[src/rtl/cam_writer.sv]
`default_nettype none
// ============================================================================
//  Module      : cam_writer
//  Description : Write side of a small content-addressable store. Holds DEPTH
//                entries of DATA_WIDTH bits, each with a valid bit. Writes go
//                either to an explicit index or to the lowest free entry.
//                Single entries can be invalidated. A clear request starts a
//                sweep that zeroes one entry per cycle.
//  Revision    : 1.0 - initial release
// ----------------------------------------------------------------------------
//  Ports
//    clk                 in   clock, rising edge
//    rst_n               in   asynchronous active-low reset
//    write_valid_i       in   write request
//    write_ready_o       out  write can be accepted (IDLE only)
//    write_alloc_i       in   1: lowest free entry, 0: write_index_i
//    write_index_i       in   explicit write index
//    write_data_i        in   write data
//    invalidate_i        in   clear valid bit of invalidate_index_i
//    invalidate_index_i  in   index to invalidate
//    clear_i             in   start full-array clear sweep
//    all_data_o          out  flattened storage, entry k at [k*DW +: DW]
//    read_valid_o        out  per-entry valid bits
//    write_done_o        out  one-cycle pulse, write committed
//    write_err_o         out  one-cycle pulse, write rejected
//    write_index_o       out  index of the last done/rejected write
//    full_o              out  every entry valid
//    count_o             out  number of valid entries
// ============================================================================
module cam_writer #(
  parameter int DATA_WIDTH = 32,
  parameter int ADDR_WIDTH = 5,
  parameter int DEPTH      = 32
) (
  input  logic                        clk,
  input  logic                        rst_n,
  input  logic                        write_valid_i,
  output logic                        write_ready_o,
  input  logic                        write_alloc_i,
  input  logic [ADDR_WIDTH-1:0]       write_index_i,
  input  logic [DATA_WIDTH-1:0]       write_data_i,
  input  logic                        invalidate_i,
  input  logic [ADDR_WIDTH-1:0]       invalidate_index_i,
  input  logic                        clear_i,
  output logic [DATA_WIDTH*DEPTH-1:0] all_data_o,
  output logic [DEPTH-1:0]            read_valid_o,
  output logic                        write_done_o,
  output logic                        write_err_o,
  output logic [ADDR_WIDTH-1:0]       write_index_o,
  output logic                        full_o,
  output logic [ADDR_WIDTH:0]         count_o
);

  // --------------------------------------------------------------------------
  // Constants
  // --------------------------------------------------------------------------
  localparam logic [0:0] S_IDLE  = 1'b0;
  localparam logic [0:0] S_CLEAR = 1'b1;

  // DEPTH widened by one bit so indices up to 2**ADDR_WIDTH-1 compare cleanly
  localparam logic [ADDR_WIDTH:0]   c_DEPTH_W = (ADDR_WIDTH+1)'(DEPTH);
  localparam logic [ADDR_WIDTH-1:0] c_LAST    = ADDR_WIDTH'(DEPTH-1);

  // --------------------------------------------------------------------------
  // State
  // --------------------------------------------------------------------------
  logic [0:0]            r_state;
  logic [ADDR_WIDTH-1:0] r_sweep;
  logic [DATA_WIDTH-1:0] r_data [DEPTH];
  logic [DEPTH-1:0]      r_valid;
  logic                  r_done;
  logic                  r_err;
  logic [ADDR_WIDTH-1:0] r_widx;

  // --------------------------------------------------------------------------
  // Combinational decode
  // --------------------------------------------------------------------------
  logic                  w_idle;
  logic                  w_free_found;
  logic [ADDR_WIDTH-1:0] w_free_idx;
  logic                  w_idx_in_range;
  logic                  w_inv_in_range;
  logic                  w_wr_req;
  logic                  w_wr_ok;
  logic                  w_commit;
  logic                  w_reject;
  logic [ADDR_WIDTH-1:0] w_wr_idx;
  logic [ADDR_WIDTH-1:0] w_err_idx;
  logic                  w_inv_en;
  logic [ADDR_WIDTH:0]   w_count;

  assign w_idle = (r_state == S_IDLE);

  // Lowest free entry: scan from the top so the lowest hit is the last write.
  // Index stays 0 when nothing is free, which is also the index reported on
  // an alloc rejection.
  always_comb begin
    w_free_found = 1'b0;
    w_free_idx   = '0;
    for (int k = DEPTH - 1; k >= 0; k--) begin
      if (!r_valid[k]) begin
        w_free_found = 1'b1;
        w_free_idx   = ADDR_WIDTH'(k);
      end
    end
  end

  assign w_idx_in_range = ({1'b0, write_index_i}      < c_DEPTH_W);
  assign w_inv_in_range = ({1'b0, invalidate_index_i} < c_DEPTH_W);

  // A clear on the same edge as a write swallows the write silently.
  assign w_wr_req  = write_valid_i && w_idle && !clear_i;
  assign w_wr_ok   = write_alloc_i ? w_free_found : w_idx_in_range;
  assign w_commit  = w_wr_req && w_wr_ok;
  assign w_reject  = w_wr_req && !w_wr_ok;
  assign w_wr_idx  = write_alloc_i ? w_free_idx : write_index_i;
  assign w_err_idx = write_alloc_i ? '0 : write_index_i;

  assign w_inv_en  = invalidate_i && w_inv_in_range && w_idle && !clear_i;

  always_comb begin
    w_count = '0;
    for (int k = 0; k < DEPTH; k++) begin
      w_count = w_count + (ADDR_WIDTH+1)'(r_valid[k]);
    end
  end

  // --------------------------------------------------------------------------
  // Control: state, sweep counter, response pulses
  // --------------------------------------------------------------------------
  always_ff @(posedge clk or negedge rst_n) begin
    if (!rst_n) begin
      r_state <= S_IDLE;
      r_sweep <= '0;
      r_done  <= 1'b0;
      r_err   <= 1'b0;
      r_widx  <= '0;
    end else begin
      r_done <= 1'b0;
      r_err  <= 1'b0;
      case (r_state)
        S_IDLE: begin
          if (clear_i) begin
            r_state <= S_CLEAR;
            r_sweep <= '0;
          end else if (w_commit) begin
            r_done <= 1'b1;
            r_widx <= w_wr_idx;
          end else if (w_reject) begin
            r_err  <= 1'b1;
            r_widx <= w_err_idx;
          end
        end
        S_CLEAR: begin
          if (r_sweep == c_LAST) begin
            r_state <= S_IDLE;
            r_sweep <= '0;
          end else begin
            r_sweep <= r_sweep + 1'b1;
          end
        end
        default: begin
          r_state <= S_IDLE;
          r_sweep <= '0;
        end
      endcase
    end
  end

  // --------------------------------------------------------------------------
  // Storage: data and valid bits
  // --------------------------------------------------------------------------
  always_ff @(posedge clk or negedge rst_n) begin
    if (!rst_n) begin
      r_valid <= '0;
      for (int k = 0; k < DEPTH; k++) begin
        r_data[k] <= '0;
      end
    end else if (r_state == S_CLEAR) begin
      for (int k = 0; k < DEPTH; k++) begin
        if (r_sweep == ADDR_WIDTH'(k)) begin
          r_data[k]  <= '0;
          r_valid[k] <= 1'b0;
        end
      end
    end else begin
      for (int k = 0; k < DEPTH; k++) begin
        // Invalidate first so a write to the same entry overrides it.
        if (w_inv_en && (invalidate_index_i == ADDR_WIDTH'(k))) begin
          r_valid[k] <= 1'b0;
        end
        if (w_commit && (w_wr_idx == ADDR_WIDTH'(k))) begin
          r_data[k]  <= write_data_i;
          r_valid[k] <= 1'b1;
        end
      end
    end
  end

  // --------------------------------------------------------------------------
  // Outputs
  // --------------------------------------------------------------------------
  for (genvar g = 0; g < DEPTH; g++) begin : g_flat
    assign all_data_o[g*DATA_WIDTH +: DATA_WIDTH] = r_data[g];
  end

  assign read_valid_o  = r_valid;
  assign write_ready_o = w_idle;
  assign write_done_o  = r_done;
  assign write_err_o   = r_err;
  assign write_index_o = r_widx;
  assign full_o        = &r_valid;
  assign count_o       = w_count;

endmodule
`default_nettype wire
[config.mk]
export PLATFORM = asap7
export DESIGN_NAME = cam_writer
export DESIGN_NICKNAME = d
export VERILOG_FILES = /design/src/rtl/cam_writer.sv
export SDC_FILE = /design/constraint.sdc
export NUM_CORES = 1
export LEC_CHECK = 0
export ABC_CLOCK_PERIOD_IN_PS = 740
export BUFFER_PORTS_ARGS = -buffer_cell BUFx2_ASAP7_75t_R
export CAP_MARGIN = 10
export CORE_MARGIN = 1
export CORE_UTILIZATION = 40
export CORNER = TC
export CTS_BUF_LIST = BUFx2_ASAP7_75t_R BUFx4_ASAP7_75t_R BUFx8_ASAP7_75t_R
export DETAILED_ROUTE_END_ITERATION = 12
export HOLD_SLACK_MARGIN = 12.0
export PLACE_DENSITY_LB_ADDON = 0.05
export SYNTH_ARGS = -nofsm -noshare
export SYNTH_HDL_FRONTEND = slang
export SYNTH_SLANG_ARGS = --single-unit
[constraint.sdc]
# times in ps, capacitances in fF
create_clock -name clk -period 740 [get_ports clk]
set_input_delay 0 -clock clk [delete_from_list [all_inputs] [get_ports clk]]
set_output_delay 0 -clock clk [all_outputs]
set_load 3 [all_outputs]
==> results of run 1 <==
## area by class of cell
type                       instances  area [µm²]  share of cell area
clock inverter                    13      0.9331            0.001007
clock buffer                     220       32.88             0.03550
timing repair buffer            1544       116.7              0.1260
sequential                      1069       405.2              0.4375
inverter                        1111       48.70             0.05258
multi-input combinational       2658       263.3              0.2843
tie                             1069       46.76             0.05048
tap                              401       11.69             0.01263
## layer usage
| metal | share of wire | up-vias | wire length (µm) |
|---|---|---|---|
| M1 | - | 20241 | - |
| M2 | 0.36 | 36670 | 10350 |
| M3 | 0.47 | 5734 | 13480 |
| M4 | 0.14 | 932 | 4129 |
| M5 | 0.033 | 8 | 955 |
| M6 | 0.00014 | 0 | 4 |
| M7 | 0 | - | 0 |
## critical path, cell delays in order, from the launching register on
cell	delay, ps
DFFASRHQNx1	69
INVx2	20
FAx1	66
FAx1	64
INVx1	22
FAx1	52
INVx1	19
FAx1	56
INVx1	22
FAx1	53
INVx1	19
FAx1	59
AND2x2	33
FAx1	34
FAx1	37
XNOR2x2	39
XNOR2x2	35
XNOR2x2	30
BUFx6f	18
## state kept, by name, indices dropped and copies added, names as in the netlist
register / cells
write_index_o: 5
read_valid_o: 32
r_sweep: 5
all_data_o: 1024
write_err_o: 1
write_done_o: 1
r_state: 1
## power groups by stage
stage / registers, mW / logic [mW] / clock network [mW]
floorplan: 2.14 / 2.20 / 0
global placement: 2.18 / 3.27 / 0
detailed placement: 2.18 / 3.28 / 0
CTS: 2.16 / 3.47 / 1.48
global route: 2.18 / 3.66 / 1.54
finish: 2.16 / 3.51 / 1.48
## cells in the mapped netlist, types with 30 or more instances
cell type and instances:
INVx1 1109, DFFASRHQNx1 1069, AO21x1 644, AND3x1 577
OAI21x1 356, BUFx2 347, OR3x1 251, NOR2x1 213
OA21x2 135, NOR3x1 130, AND2x2 73, NAND2x1 68
AO21x2 61, BUFx3 30
## cells in the final DEF, fill, tap and decap left out, drive strengths merged, types with 24 or more instances in the layout
| master | synthesis | final |
|---|---|---|
| AND2 | 73 | 73 |
| NOR3 | 130 | 130 |
| AND3 | 578 | 578 |
| OR3 | 251 | 251 |
| TIEHI | 1 | 1069 |
| NAND2 | 68 | 68 |
| OAI21 | 356 | 356 |
| BUF | 418 | 1764 |
| INV | 1111 | 1124 |
| DFFASRHQN | 1069 | 1069 |
| AO21 | 705 | 705 |
| NOR2 | 213 | 213 |
| FA | 24 | 24 |
| OA21 | 135 | 135 |
## through the flow
step	setup WS (ps)	power, mW
4_1_cts	-140.0	7.101
6_report	-119.8	7.152
2_1_floorplan	-1.912	4.345
5_1_grt	-167.0	7.384
3_3_place_gp	-28.42	5.449
3_5_place_dp	-34.01	5.463
## kinds of logic (layout without fill, tap and decap cells)
family / Yosys count / count (layout)
buffers and inverters: 1529 / 2888
AO/OA/AOI/OAI: 1255 / 1255
other: 1 / 1069
AND/OR/NAND/NOR: 1366 / 1366
flip-flops: 1069 / 1069
XOR/XNOR: 10 / 10
adder cells (fa/ha/maj): 27 / 27
## worst paths after layout
path,from,endpoint,depth (start not counted)
max,read_valid_o[0],count_o[3],18
min,rst_n,all_data_o[143],6
max reg2reg,read_valid_o[11],all_data_o[716],11
min reg2reg,all_data_o[401],all_data_o[401],2
max in group asynchronous,rst_n,all_data_o[18],8
min in group clk,write_data_i[23],all_data_o[439],9
## timing repair
| action | in CTS | in global routing |
|---|---|---|
| pin swaps | 10 | 9 |
| endpoints found under the setup margin | 7 | 7 |
| setup buffers | 4 | 3 |
| hold buffers | 309 | 0 |
| endpoints found under the hold margin | 1217 | 0 |
==> results_tabular.tex, run 1 <==
\begin{tabular}{lr}
\hline
Metric & Value \\
\hline
\multicolumn{2}{l}{\textbf{Logic synthesis}} \\
\quad Synthesized-area fraction occupied by ao, oa, aoi and oai cells & 0.1688 \\
\quad Area share of and/or/nand/nor cells after synthesis & 0.1725 \\
\quad Cell types occupying the most area after synthesis & DFFASRHQNx1, AO21x1, AND3x1 \\
\quad Most frequently used flop master after synthesis & DFFASRHQNx1 \\
\quad Synth async-reset ratio & 1.000 \\
\quad Cell type contributing the most total cell area after synthesis & DFFASRHQNx1 \\
\quad Syn\_area\_per\_cell & 0.1429 µm² \\
\quad Proportion of netlist area held by the largest area contributor & 0.5396 \\
\quad Adder-cell area share of the yosys netlist & 0.007047 \\
\quad Largest family of logic cells by synthesized area & simple AND/OR/NAND/NOR gates \\
\quad Number of distinct library cells after synthesis & 41 \\
\quad Warnings, synthesis & 1 \\
\quad Parity-gate share of the synthesized area counting xor and xnor cells & 0.002135 \\
\quad Flip-flop and latch count after synthesis & 1069 \\
\quad Sequential-to-total area share from yosys stat & 0.5396 \\
\quad Number of instances in the synthesized netlist & 5257 \\
\quad Cell area after synthesis & 751.0 µm² \\
\multicolumn{2}{l}{\textbf{Clock network}} \\
\quad Clk sinks & 1069 \\
\quad Number of H-tree branching levels & 4 \\
\quad Number of CTS-inserted buffers & 137 \\
\quad Clock Root Buffer & BUFx8 \\
\quad Insertion delay of the later-clocked pin in the worst-skew pair & 109 ps \\
\quad CTS max path bufs & 3 \\
\quad TritonCTS clock tree & built \\
\quad Clock slew at reported path FFs & 15 ps \\
\multicolumn{2}{l}{\textbf{Timing}} \\
\quad Hold Violations, Final & 0 \\
\quad Worst-case headroom to the max-slew limit & 0.1794 \\
\quad Min Clock Period, post-route & 859.8 ps \\
\quad Skew final & 6.693 ps \\
\quad Total of endpoints with negative setup slack in the final report & 6 \\
\quad Top achievable clock speed & 1163 MHz \\
\quad Final period util & 1.162 \\
\quad Setup slack of the critical path after layout & -119.8 ps \\
\quad Smallest hold slack & 29.13 ps \\
\quad Final total negative setup slack & -455.0 ps \\
\quad Final Slew Violations & 0 \\
\quad Setup repair after global routing missed its margin & true \\
\quad Least-Margin Pin Slew & 262.6 ps \\
\multicolumn{2}{l}{\textbf{GRT}} \\
\quad Overall track demand over capacity in global routing & 0.1622 \\
\quad Most Used Layer, Global Route & M2 \\
\quad M3 GRT Util & 0.3128 \\
\quad Largest net degree at the start of global routing & 153 \\
\quad Wire length of the first global-routing pass & 38960 µm \\
\quad Via count of the first global-routing pass & 52292 \\
\quad Total congestion overflow & 0 \\
\quad Grt M4 use & 0.07304 \\
\quad M2 capacity usage during global routing & 0.3822 \\
\multicolumn{2}{l}{\textbf{Worst setup path}} \\
\quad R2R setup slack & 143 ps \\
\quad Data required time at the worst endpoint & 740 ps \\
\quad Worst Setup Path Type & reg -> out \\
\quad Startpoint type of the worst setup path & register \\
\quad Endpoint class of the critical path & output pin \\
\quad Worst-path fanout max & 3 \\
\quad WP data arrival & 860 ps \\
\multicolumn{2}{l}{\textbf{Pwr}} \\
\quad Proportion of power drawn by flip-flops and latches & 0.302 \\
\quad Switching share of power & 0.4238 \\
\quad Clk network pwr share & 0.206 \\
\quad Internal Pwr Total & 4.120 mW \\
\quad NetSw & 3.031 mW \\
\quad Leakage & 697.7 nW \\
\quad Power per standard cell area & 7722 mW/mm² \\
\quad Max IR drop VDD & 0.008495 V \\
\quad Logic gate share of total power & 0.491 \\
\multicolumn{2}{l}{\textbf{Min path}} \\
\quad Worst min-delay path class & in -> async \\
\multicolumn{2}{l}{\textbf{Finish}} \\
\quad Layout Area Growth over Synthesis & 23.32\% \\
\quad Filler Cell Count & 10375 \\
\quad Post-Layout Inst Area & 926.2 µm² \\
\quad Final design utilization & 0.4957 \\
\quad Share of cells above drive strength 1 & 0.2755 \\
\quad Number of antenna diodes & 0 \\
\quad Non-filler instance count after layout & 8085 \\
\quad Nets & 7662 \\
\multicolumn{2}{l}{\textbf{Run status}} \\
\quad Failing checks & setup timing \\
\quad Outcome & finished, violations left \\
\multicolumn{2}{l}{\textbf{Die}} \\
\quad Area of the die & 0.002055 mm² \\
\quad Core Box Area & 0.001869 mm² \\
\quad Chip Width & 45.33 µm \\
\quad I/O pin cnt & 1119 \\
\quad FP Rows & 160 \\
\quad Starting utilization of the core area & 0.4019 \\
\quad Die extent in y & 45.33 µm \\
\multicolumn{2}{l}{\textbf{Route}} \\
\quad Number of design-rule violations left by the first detailed-router iteration & 1616 \\
\quad Number of vias per cell after detailed routing & 7.865 \\
\quad Antenna-violating nets left & 0 \\
\quad Total wire length & 28920 µm \\
\quad DRC violation count after routing & 0 \\
\quad Via count & 63585 \\
\quad Iteration count of the initial detailed-routing pass & 4 \\
\quad Routed wire length per instance & 3.577 µm \\
\multicolumn{2}{l}{\textbf{Placement}} \\
\quad Port Buffer Count & 1118 \\
\quad Estimated wirelength of the detail-placed design & 18970 µm \\
\quad Post-place instance area & 868.5 µm² \\
\quad Total placed cells including tap cells & 7537 \\
\quad Placer congestion estimate & 0.6062 \\
\multicolumn{2}{l}{\textbf{Job}} \\
\quad Max\_cap viols & 0 \\
\hline
\end{tabular}
No activity file was read; power rests on OpenSTA's default activity.
==> run 2, diff against run 1 <==
--- a/config.mk
+++ b/config.mk
@@ -14,6 +14,7 @@
 export CTS_BUF_LIST = BUFx2_ASAP7_75t_R BUFx4_ASAP7_75t_R BUFx8_ASAP7_75t_R
 export DETAILED_ROUTE_END_ITERATION = 12
 export HOLD_SLACK_MARGIN = 12.0
+export MAX_ROUTING_LAYER = M5
 export PLACE_DENSITY_LB_ADDON = 0.05
 export SYNTH_ARGS = -nofsm -noshare
 export SYNTH_HDL_FRONTEND = slang
==> run 2 against run 1 <==
Against the previous run:
- the run ends with slew limit, setup timing unresolved
- largest cell class unchanged
- flip-flop and latch count did not move
- sequential share of layout area barely moved
- register-to-register slack got worse by 11 ps
- non-clock buffer count fell by 2
- setup slack improved by 0.54 ps
- via count fell by 0.31%
==> results_tabular.tex, run 2 (same netlist as run 1, synthesis figures left out) <==
\begin{tabular}{lr}
\hline
Metric & Value \\
\hline
\multicolumn{2}{l}{\textbf{Run status}} \\
\quad Outcome & finished, violations left (unchanged) \\
\quad Failing checks & slew limit, setup timing (was setup timing) \\
\multicolumn{2}{l}{\textbf{Placement}} \\
\quad Port Buffer Count & 1118 (unchanged) \\
\quad Total placed cells including tap cells & 7536 (was 7537) \\
\quad Dpl ws & -33.19 ps (was -34.01 ps) \\
\quad Placer congestion estimate & 0.6704 (was 0.6062) \\
\quad Estimated wirelength of the detail-placed design & 18960 µm (was 18970 µm) \\
\multicolumn{2}{l}{\textbf{Clock network}} \\
\quad Clock slew at reported path FFs & 15 ps (about the same) \\
\quad CTS max path bufs & 3 (unchanged) \\
\quad Clock Root Buffer & BUFx8 (unchanged) \\
\quad Number of H-tree branching levels & 4 (unchanged) \\
\quad TritonCTS clock tree & built (unchanged) \\
\quad Clk sinks & 1069 (unchanged) \\
\quad Number of CTS-inserted buffers & 137 (unchanged) \\
\quad Insertion delay of the later-clocked pin in the worst-skew pair & 110 ps (was 109 ps) \\
\multicolumn{2}{l}{\textbf{Die}} \\
\quad Chip Width & 45.33 µm (unchanged) \\
\quad I/O pin cnt & 1119 (unchanged) \\
\quad Starting utilization of the core area & 0.4019 (unchanged) \\
\quad Area of the die & 0.002055 mm² (unchanged) \\
\quad FP Rows & 160 (unchanged) \\
\quad Die extent in y & 45.33 µm (unchanged) \\
\quad Core Box Area & 0.001869 mm² (unchanged) \\
\multicolumn{2}{l}{\textbf{Finish}} \\
\quad Highest-count cells in the layout ignoring fill and taps & BUFx2, INVx1, DFFASRHQNx1, TIEHIx1, AO21x1 (unchanged) \\
\quad Layout Area Growth over Synthesis & 23.33\% (was 23.32\%) \\
\quad Non-filler instance count after layout & 8084 (was 8085) \\
\quad Most common library cell in the layout ignoring fill and taps & BUFx2 (unchanged) \\
\quad Nets & 7660 (was 7662) \\
\quad Number of antenna diodes & 0 (unchanged) \\
\quad Final design utilization & 0.4957 (about the same) \\
\quad Share of cells above drive strength 1 & 0.2754 (was 0.2755) \\
\quad Max reg flops & 1024 (unchanged) \\
\multicolumn{2}{l}{\textbf{Route}} \\
\quad Sum of M3 wire segment lengths after detailed routing & 13610 µm (was 13480 µm) \\
\quad Antenna-violating nets left & 0 (unchanged) \\
\quad Routed wire length on M4 & 3785 µm (was 4129 µm) \\
\quad Number of vias per cell after detailed routing & 7.841 (was 7.865) \\
\quad Routed wire length per instance & 3.580 µm (was 3.577 µm) \\
\quad Length of routed wiring on M2 & 10640 µm (was 10350 µm) \\
\quad Via count & 63386 (was 63585) \\
\quad Number of design-rule violations left by the first detailed-router iteration & 1791 (was 1616) \\
\quad Total wire length & 28940 µm (was 28920 µm) \\
\quad DRC violation count after routing & 0 (unchanged) \\
\quad Iteration count of the initial detailed-routing pass & 5 (was 4) \\
\multicolumn{2}{l}{\textbf{Timing}} \\
\quad Setup slack of the critical path after layout & -119.3 ps (was -119.8 ps) \\
\quad Final period util & 1.161 (was 1.162) \\
\quad Least-Margin Pin Slew & 320.1 ps (was 262.6 ps) \\
\quad Hold Violations, Final & 0 (unchanged) \\
\quad Min Clock Period, post-route & 859.3 ps (was 859.8 ps) \\
\quad Worst-case headroom to the max-slew limit & -0.0002555 (was 0.1794) \\
\quad Setup repair after global routing missed its margin & true (unchanged) \\
\quad Final Slew Violations & 2 (was 0) \\
\quad Skew final & 7.641 ps (was 6.693 ps) \\
\quad Total of endpoints with negative setup slack in the final report & 6 (unchanged) \\
\quad Top achievable clock speed & 1164 MHz (was 1163 MHz) \\
\multicolumn{2}{l}{\textbf{GRT}} \\
\quad Largest net degree at the start of global routing & 131 (was 153) \\
\quad M2 capacity usage during global routing & 0.3921 (was 0.3822) \\
\quad Total congestion overflow & 0 (unchanged) \\
\quad Via count of the first global-routing pass & 53107 (was 52292) \\
\quad M3 GRT Util & 0.3178 (was 0.3128) \\
\quad Overall track demand over capacity in global routing & 0.2121 (was 0.1622) \\
\quad Most Used Layer, Global Route & M2 (unchanged) \\
\quad Grt M4 use & 0.06047 (was 0.07304) \\
\quad Wire length of the first global-routing pass & 39120 µm (was 38960 µm) \\
\multicolumn{2}{l}{\textbf{Worst setup path}} \\
\quad Reg-to-reg startpoint & read\_valid\_o[27] (was read\_valid\_o[11]) \\
\quad WP data arrival & 859 ps (was 860 ps) \\
\quad Worst-path fanout max & 2 (was 3) \\
\quad R2R setup slack & 132 ps (was 143 ps) \\
\quad Endpoint class of the critical path & output pin (unchanged) \\
\quad R2R cell count & 11 (unchanged) \\
\quad Startpoint type of the worst setup path & register (unchanged) \\
\quad Reg2reg end & all\_data\_o[661] (was all\_data\_o[716]) \\
\quad Data required time at the worst endpoint & 740 ps (about the same) \\
\quad Worst Setup Path Type & reg -> out (unchanged) \\
\multicolumn{2}{l}{\textbf{Job}} \\
\quad Max\_cap viols & 0 (unchanged) \\
\multicolumn{2}{l}{\textbf{Pwr}} \\
\quad Power per standard cell area & 7716 mW/mm² (was 7722 mW/mm²) \\
\quad Leakage & 697.6 nW (was 697.7 nW) \\
\quad Max IR drop VDD & 0.01184 V (was 0.008495 V) \\
\multicolumn{2}{l}{\textbf{Min path}} \\
\quad Worst min-delay path class & in -> async (unchanged) \\
\hline
\end{tabular}
==> run 2: cell types whose count changed in the layout (fill, tap and decap cells not counted), moves of 3 or more <==
cell	change
BUFx2	-9
BUFx3	+5
BUFx8	+5
BUFx10	-3
INVx3	+3
==> run 2: metal layers <==
metal	part of all wire	up-vias
M6	0	0
M3	0.47	5689
M1	-	20239
M4	0.13	870
M2	0.37	36588
M7	0	-
M5	0.031	0
==> run 2: worst max-delay path by stage <==
| stage | startpoint | endpoint | slack [ps] | cells past startpoint |
|---|---|---|---|---|
| finish | read_valid_o[17] | count_o[3] | -119 | 18 |
| global route | read_valid_o[0] | count_o[3] | -165 | 18 |
| CTS | read_valid_o[0] | count_o[3] | -144 | 18 |
| detailed placement | read_valid_o[0] | count_o[3] | -33 | 18 |
| global placement | read_valid_o[0] | count_o[3] | -31 | 18 |
| floorplan | read_valid_o[1] | count_o[3] | -2 | 17 |
==> run 2: cell type report <==
| class | instances | area (µm²) |
|---|---|---|
| fillers | 10369 | 942.3 |
| flip-flops and latches | 1069 | 405.2 |
| clock buffers | 219 | 33.32 |
| well taps | 401 | 11.69 |
| repair buffers | 1542 | 116.2 |
| tie cells | 1069 | 46.76 |
| clock inverters | 15 | 1.108 |
| inverters | 1111 | 48.70 |
| multi-input cells | 2658 | 263.3 |
==> run 2: what timing repair did <==
action	CTS	global route
hold endpoints to repair	1637	0
pin swaps	13	8
hold buffers	306	0
endpoints found under the setup margin	7	7
setup buffers	5	5
==> run 2: critical path, cell delays in order (launching register included) <==
cell and delay (ps):
DFFASRHQNx1 60, INVx1 22, FAx1 69, FAx1 67
INVx1 20, FAx1 53, INVx1 21, FAx1 60
INVx1 20, FAx1 49, INVx1 19, FAx1 59
AND2x2 34, FAx1 35, FAx1 38, XNOR2x2 38
XNOR2x2 35, XNOR2x2 30, BUFx6f 18
==> run 2: metrics by stage <==
| step | total power, mW | hold WS [ps] | instance area (µm²) | TNS [ps] |
|---|---|---|---|---|
| 2_1_floorplan | 4.345 | -21.16 | 797.8 | -1.912 |
| 3_3_place_gp | 5.449 | 17.20 | 868.0 | -56.44 |
| 3_5_place_dp | 5.457 | 17.84 | 868.0 | -58.67 |
| 4_1_cts | 7.133 | 12.87 | 925.5 | -619.8 |
| 5_1_grt | 7.338 | 18.44 | 926.3 | -737.8 |
| 6_report | 7.147 | 25.25 | 926.3 | -453.3 |
==> run 2: report_power, final <==
group | switching, mW | leakage (nW) | internal (mW)
clock network | 0.649 | 45.1 | 0.844
registers | 0.318 | 162 | 1.84
logic | 2.05 | 491 | 1.44
==> run 3, diff against run 2 <==
--- a/config.mk
+++ b/config.mk
@@ -9,9 +9,10 @@
 export BUFFER_PORTS_ARGS = -buffer_cell BUFx2_ASAP7_75t_R
 export CAP_MARGIN = 10
 export CORE_MARGIN = 1
-export CORE_UTILIZATION = 40
+export CORE_UTILIZATION = 52
 export CORNER = TC
 export CTS_BUF_LIST = BUFx2_ASAP7_75t_R BUFx4_ASAP7_75t_R BUFx8_ASAP7_75t_R
+export CTS_CLUSTER_SIZE = 14
 export DETAILED_ROUTE_END_ITERATION = 12
 export HOLD_SLACK_MARGIN = 12.0
 export MAX_ROUTING_LAYER = M5
==> run 3 against run 2 <==
Against the previous run:
- the run ends with setup timing unresolved
- non-clock buffer count shrank 15
- global-route usage grew 4.4 points
- via count grew 0.43%
- cell area shrank 0.45%
- total power shrank 1.4%
- clock power shrank 3%
- critical endpoint unchanged
- largest cell class unchanged
==> results_tabular.tex, run 3 (same netlist as run 1, synthesis figures left out) <==
\begin{tabular}{lr}
\hline
Metric & Value \\
\hline
\multicolumn{2}{l}{\textbf{Run status}} \\
\quad Outcome & finished, violations left (unchanged) \\
\quad Failing checks & setup timing (was slew limit, setup timing) \\
\multicolumn{2}{l}{\textbf{Route}} \\
\quad Total wire length & 27230 µm (was 28940 µm) \\
\quad Routed wire length per instance & 3.399 µm (was 3.580 µm) \\
\quad Antenna-violating nets left & 0 (unchanged) \\
\quad Number of design-rule violations left by the first detailed-router iteration & 2064 (was 1791) \\
\quad Iteration count of the initial detailed-routing pass & 5 (unchanged) \\
\quad DRC violation count after routing & 0 (unchanged) \\
\quad Number of vias per cell after detailed routing & 7.946 (was 7.841) \\
\quad Via count & 63659 (was 63386) \\
\multicolumn{2}{l}{\textbf{Die}} \\
\quad FP Rows & 140 (was 160) \\
\quad Core Box Area & 0.001435 mm² (was 0.001869 mm²) \\
\quad I/O pin cnt & 1119 (unchanged) \\
\quad Area of the die & 0.001600 mm² (was 0.002055 mm²) \\
\quad Chip Width & 40.00 µm (was 45.33 µm) \\
\quad Die extent in y & 40.00 µm (was 45.33 µm) \\
\quad Starting utilization of the core area & 0.5234 (was 0.4019) \\
\multicolumn{2}{l}{\textbf{GRT}} \\
\quad Largest net degree at the start of global routing & 135 (was 131) \\
\quad Wire length of the first global-routing pass & 37350 µm (was 39120 µm) \\
\quad Total congestion overflow & 0 (unchanged) \\
\quad M3 GRT Util & 0.3745 (was 0.3178) \\
\quad M2 capacity usage during global routing & 0.4439 (was 0.3921) \\
\quad Via count of the first global-routing pass & 52666 (was 53107) \\
\quad Grt M4 use & 0.1042 (was 0.06047) \\
\quad Overall track demand over capacity in global routing & 0.2562 (was 0.2121) \\
\quad Most Used Layer, Global Route & M2 (unchanged) \\
\multicolumn{2}{l}{\textbf{Clock network}} \\
\quad Clock Root Buffer & BUFx8 (unchanged) \\
\quad Clock slew at reported path FFs & 15 ps (about the same) \\
\quad Number of H-tree branching levels & 4 (unchanged) \\
\quad Insertion delay of the later-clocked pin in the worst-skew pair & 107 ps (was 110 ps) \\
\quad Number of CTS-inserted buffers & 133 (was 137) \\
\quad TritonCTS clock tree & built (unchanged) \\
\quad CTS max path bufs & 3 (unchanged) \\
\quad Clk sinks & 1069 (unchanged) \\
\multicolumn{2}{l}{\textbf{Timing}} \\
\quad Final Slew Violations & 0 (was 2) \\
\quad Total of endpoints with negative setup slack in the final report & 6 (unchanged) \\
\quad Final total negative setup slack & -466.5 ps (was -453.3 ps) \\
\quad Least-Margin Pin Slew & 300.9 ps (was 320.1 ps) \\
\quad Final period util & 1.158 (was 1.161) \\
\quad Setup slack of the critical path after layout & -116.8 ps (was -119.3 ps) \\
\quad Top achievable clock speed & 1167 MHz (was 1164 MHz) \\
\quad Min Clock Period, post-route & 856.8 ps (was 859.3 ps) \\
\quad Hold Violations, Final & 0 (unchanged) \\
\quad Setup repair after global routing missed its margin & true (unchanged) \\
\quad Worst-case headroom to the max-slew limit & 0.05973 (was -0.0002555) \\
\quad Skew final & 8.061 ps (was 7.641 ps) \\
\multicolumn{2}{l}{\textbf{Finish}} \\
\quad Max reg flops & 1024 (unchanged) \\
\quad Most common library cell in the layout ignoring fill and taps & BUFx2 (unchanged) \\
\quad Nets & 7641 (was 7660) \\
\quad Area taken by flip-flops and latches & 405.2 µm² (unchanged) \\
\quad Number of antenna diodes & 0 (unchanged) \\
\quad Filler Cell Count & 8063 (was 10369) \\
\quad Highest-count cells in the layout ignoring fill and taps & BUFx2, INVx1, DFFASRHQNx1, TIEHIx1, AO21x1 (unchanged) \\
\quad Area used by multi-input combinational logic & 263.3 µm² (unchanged) \\
\quad Share of cells above drive strength 1 & 0.2732 (was 0.2754) \\
\quad Layout Area Growth over Synthesis & 22.78\% (was 23.33\%) \\
\quad Post-Layout Inst Area & 922.1 µm² (was 926.3 µm²) \\
\multicolumn{2}{l}{\textbf{Pwr}} \\
\quad Power per standard cell area & 7641 mW/mm² (was 7716 mW/mm²) \\
\quad Clk network pwr share & 0.204 (was 0.209) \\
\quad Max IR drop VDD & 0.01420 V (was 0.01184 V) \\
\quad Switching share of power & 0.4225 (was 0.4220) \\
\quad Proportion of power drawn by flip-flops and latches & 0.308 (was 0.303) \\
\quad Internal Pwr Total & 4.068 mW (was 4.131 mW) \\
\quad NetSw & 2.977 mW (was 3.016 mW) \\
\quad Logic gate share of total power & 0.488 (was 0.489) \\
\quad Leakage & 693.9 nW (was 697.6 nW) \\
\multicolumn{2}{l}{\textbf{Min path}} \\
\quad Endpoint of the worst hold-timing path & write\_index\_o[2] \\
\quad Worst hold path stage count & 7 \\
\quad Launch point of the worst hold path & write\_index\_i[2] \\
\quad Worst min-delay path class & in -> reg (was in -> async) \\
\multicolumn{2}{l}{\textbf{Worst setup path}} \\
\quad Reg-to-reg startpoint & read\_valid\_o[0] (was read\_valid\_o[27]) \\
\quad Worst-path fanout max & 2 (unchanged) \\
\quad Worst Setup Path Type & reg -> out (unchanged) \\
\quad Endpoint class of the critical path & output pin (unchanged) \\
\quad R2R cell count & 12 (was 11) \\
\quad Worst Setup SP & read\_valid\_o[3] (was read\_valid\_o[17]) \\
\quad R2R setup slack & 130 ps (was 132 ps) \\
\quad Reg2reg end & all\_data\_o[826] (was all\_data\_o[661]) \\
\quad Startpoint type of the worst setup path & register (unchanged) \\
\quad WP data arrival & 857 ps (was 859 ps) \\
\quad Data required time at the worst endpoint & 740 ps (about the same) \\
\multicolumn{2}{l}{\textbf{Placement}} \\
\quad Post-place instance area & 866.0 µm² (was 868.0 µm²) \\
\quad Estimated wirelength of the detail-placed design & 18230 µm (was 18960 µm) \\
\quad Placer congestion estimate & 0.7037 (was 0.6704) \\
\quad Port Buffer Count & 1118 (unchanged) \\
\multicolumn{2}{l}{\textbf{Job}} \\
\quad Max\_cap viols & 0 (unchanged) \\
\hline
\end{tabular}
==> run 3: changes by cell type in the layout (fill, tap and decap cells not counted), sizes merged <==
cell / previous run / this run
BUF: 1761 / 1737
INV: 1126 / 1127
==> run 3: power by group through the flow <==
stage,clock [mW],sequential [mW],combinational [mW]
2_1_floorplan,0,2.14,2.20
3_3_place_gp,0,2.18,3.20
3_5_place_dp,0,2.19,3.22
4_1_cts,1.43,2.16,3.40
5_1_grt,1.49,2.19,3.58
6_report,1.44,2.17,3.44
==> run 3: area by class of cell <==
cell class / instances / share of cell area
clock inverter: 16 / 0.001249
clock buffer: 210 / 0.03442
inverter: 1111 / 0.05281
timing repair buffer: 1527 / 0.1247
tap: 351 / 0.01110
multi-input combinational: 2658 / 0.2855
tie: 1069 / 0.05071
sequential: 1069 / 0.4395
==> run 3: layer usage <==
| metal | up-vias | wire, µm |
|---|---|---|
| M1 | 20197 | - |
| M2 | 35151 | 8144 |
| M3 | 7326 | 12580 |
| M4 | 985 | 5254 |
| M5 | 0 | 1246 |
| M6 | 0 | 0 |
| M7 | - | 0 |
==> run 3: critical path, stage by stage, from the launching register on <==
cell and delay, ps:
DFFASRHQNx1 65, INVx2 17, FAx1 71, FAx1 64, INVx1 22, FAx1 51
INVx1 18, FAx1 55, INVx1 23, FAx1 52, INVx1 19, FAx1 59
AND2x2 33, FAx1 35, FAx1 37, XNOR2x2 39, XNOR2x2 36, XNOR2x2 33
BUFx6f 19
==> run 3: how the worst max path moves through the flow <==
stage	end	slack [ps]	cells past startpoint
global route	count_o[3]	-163	18
finish	count_o[3]	-117	18
CTS	count_o[3]	-131	18
detailed placement	count_o[3]	-28	18
global placement	count_o[3]	-24	18
floorplan	count_o[3]	-2	17
==> run 3: repair_timing <==
| item | 4_1_cts | 5_1_grt |
|---|---|---|
| pin swaps | 12 | 10 |
| setup endpoints to repair | 6 | 7 |
| hold buffers | 296 | 0 |
| setup buffers | 7 | 4 |
| hold endpoints to repair | 1058 | 0 |
| gates cloned | 0 | 0 |
==> run 3: stage by stage <==
step | util | power (mW) | hold slack, ps | setup WS (ps) | cells
after global placement | 0.6035 | 5.379 | 8.589 | -23.78 | 7480
after detailed placement | 0.6035 | 5.404 | 6.325 | -27.77 | 7480
final | 0.6426 | 7.045 | 24.97 | -116.8 | 8011
after floorplan | - | 4.345 | -21.16 | -1.912 | 6325
after global routing | 0.6426 | 7.249 | 15.91 | -163.0 | 8011
after CTS | 0.6422 | 6.987 | 12.03 | -131.2 | 8009
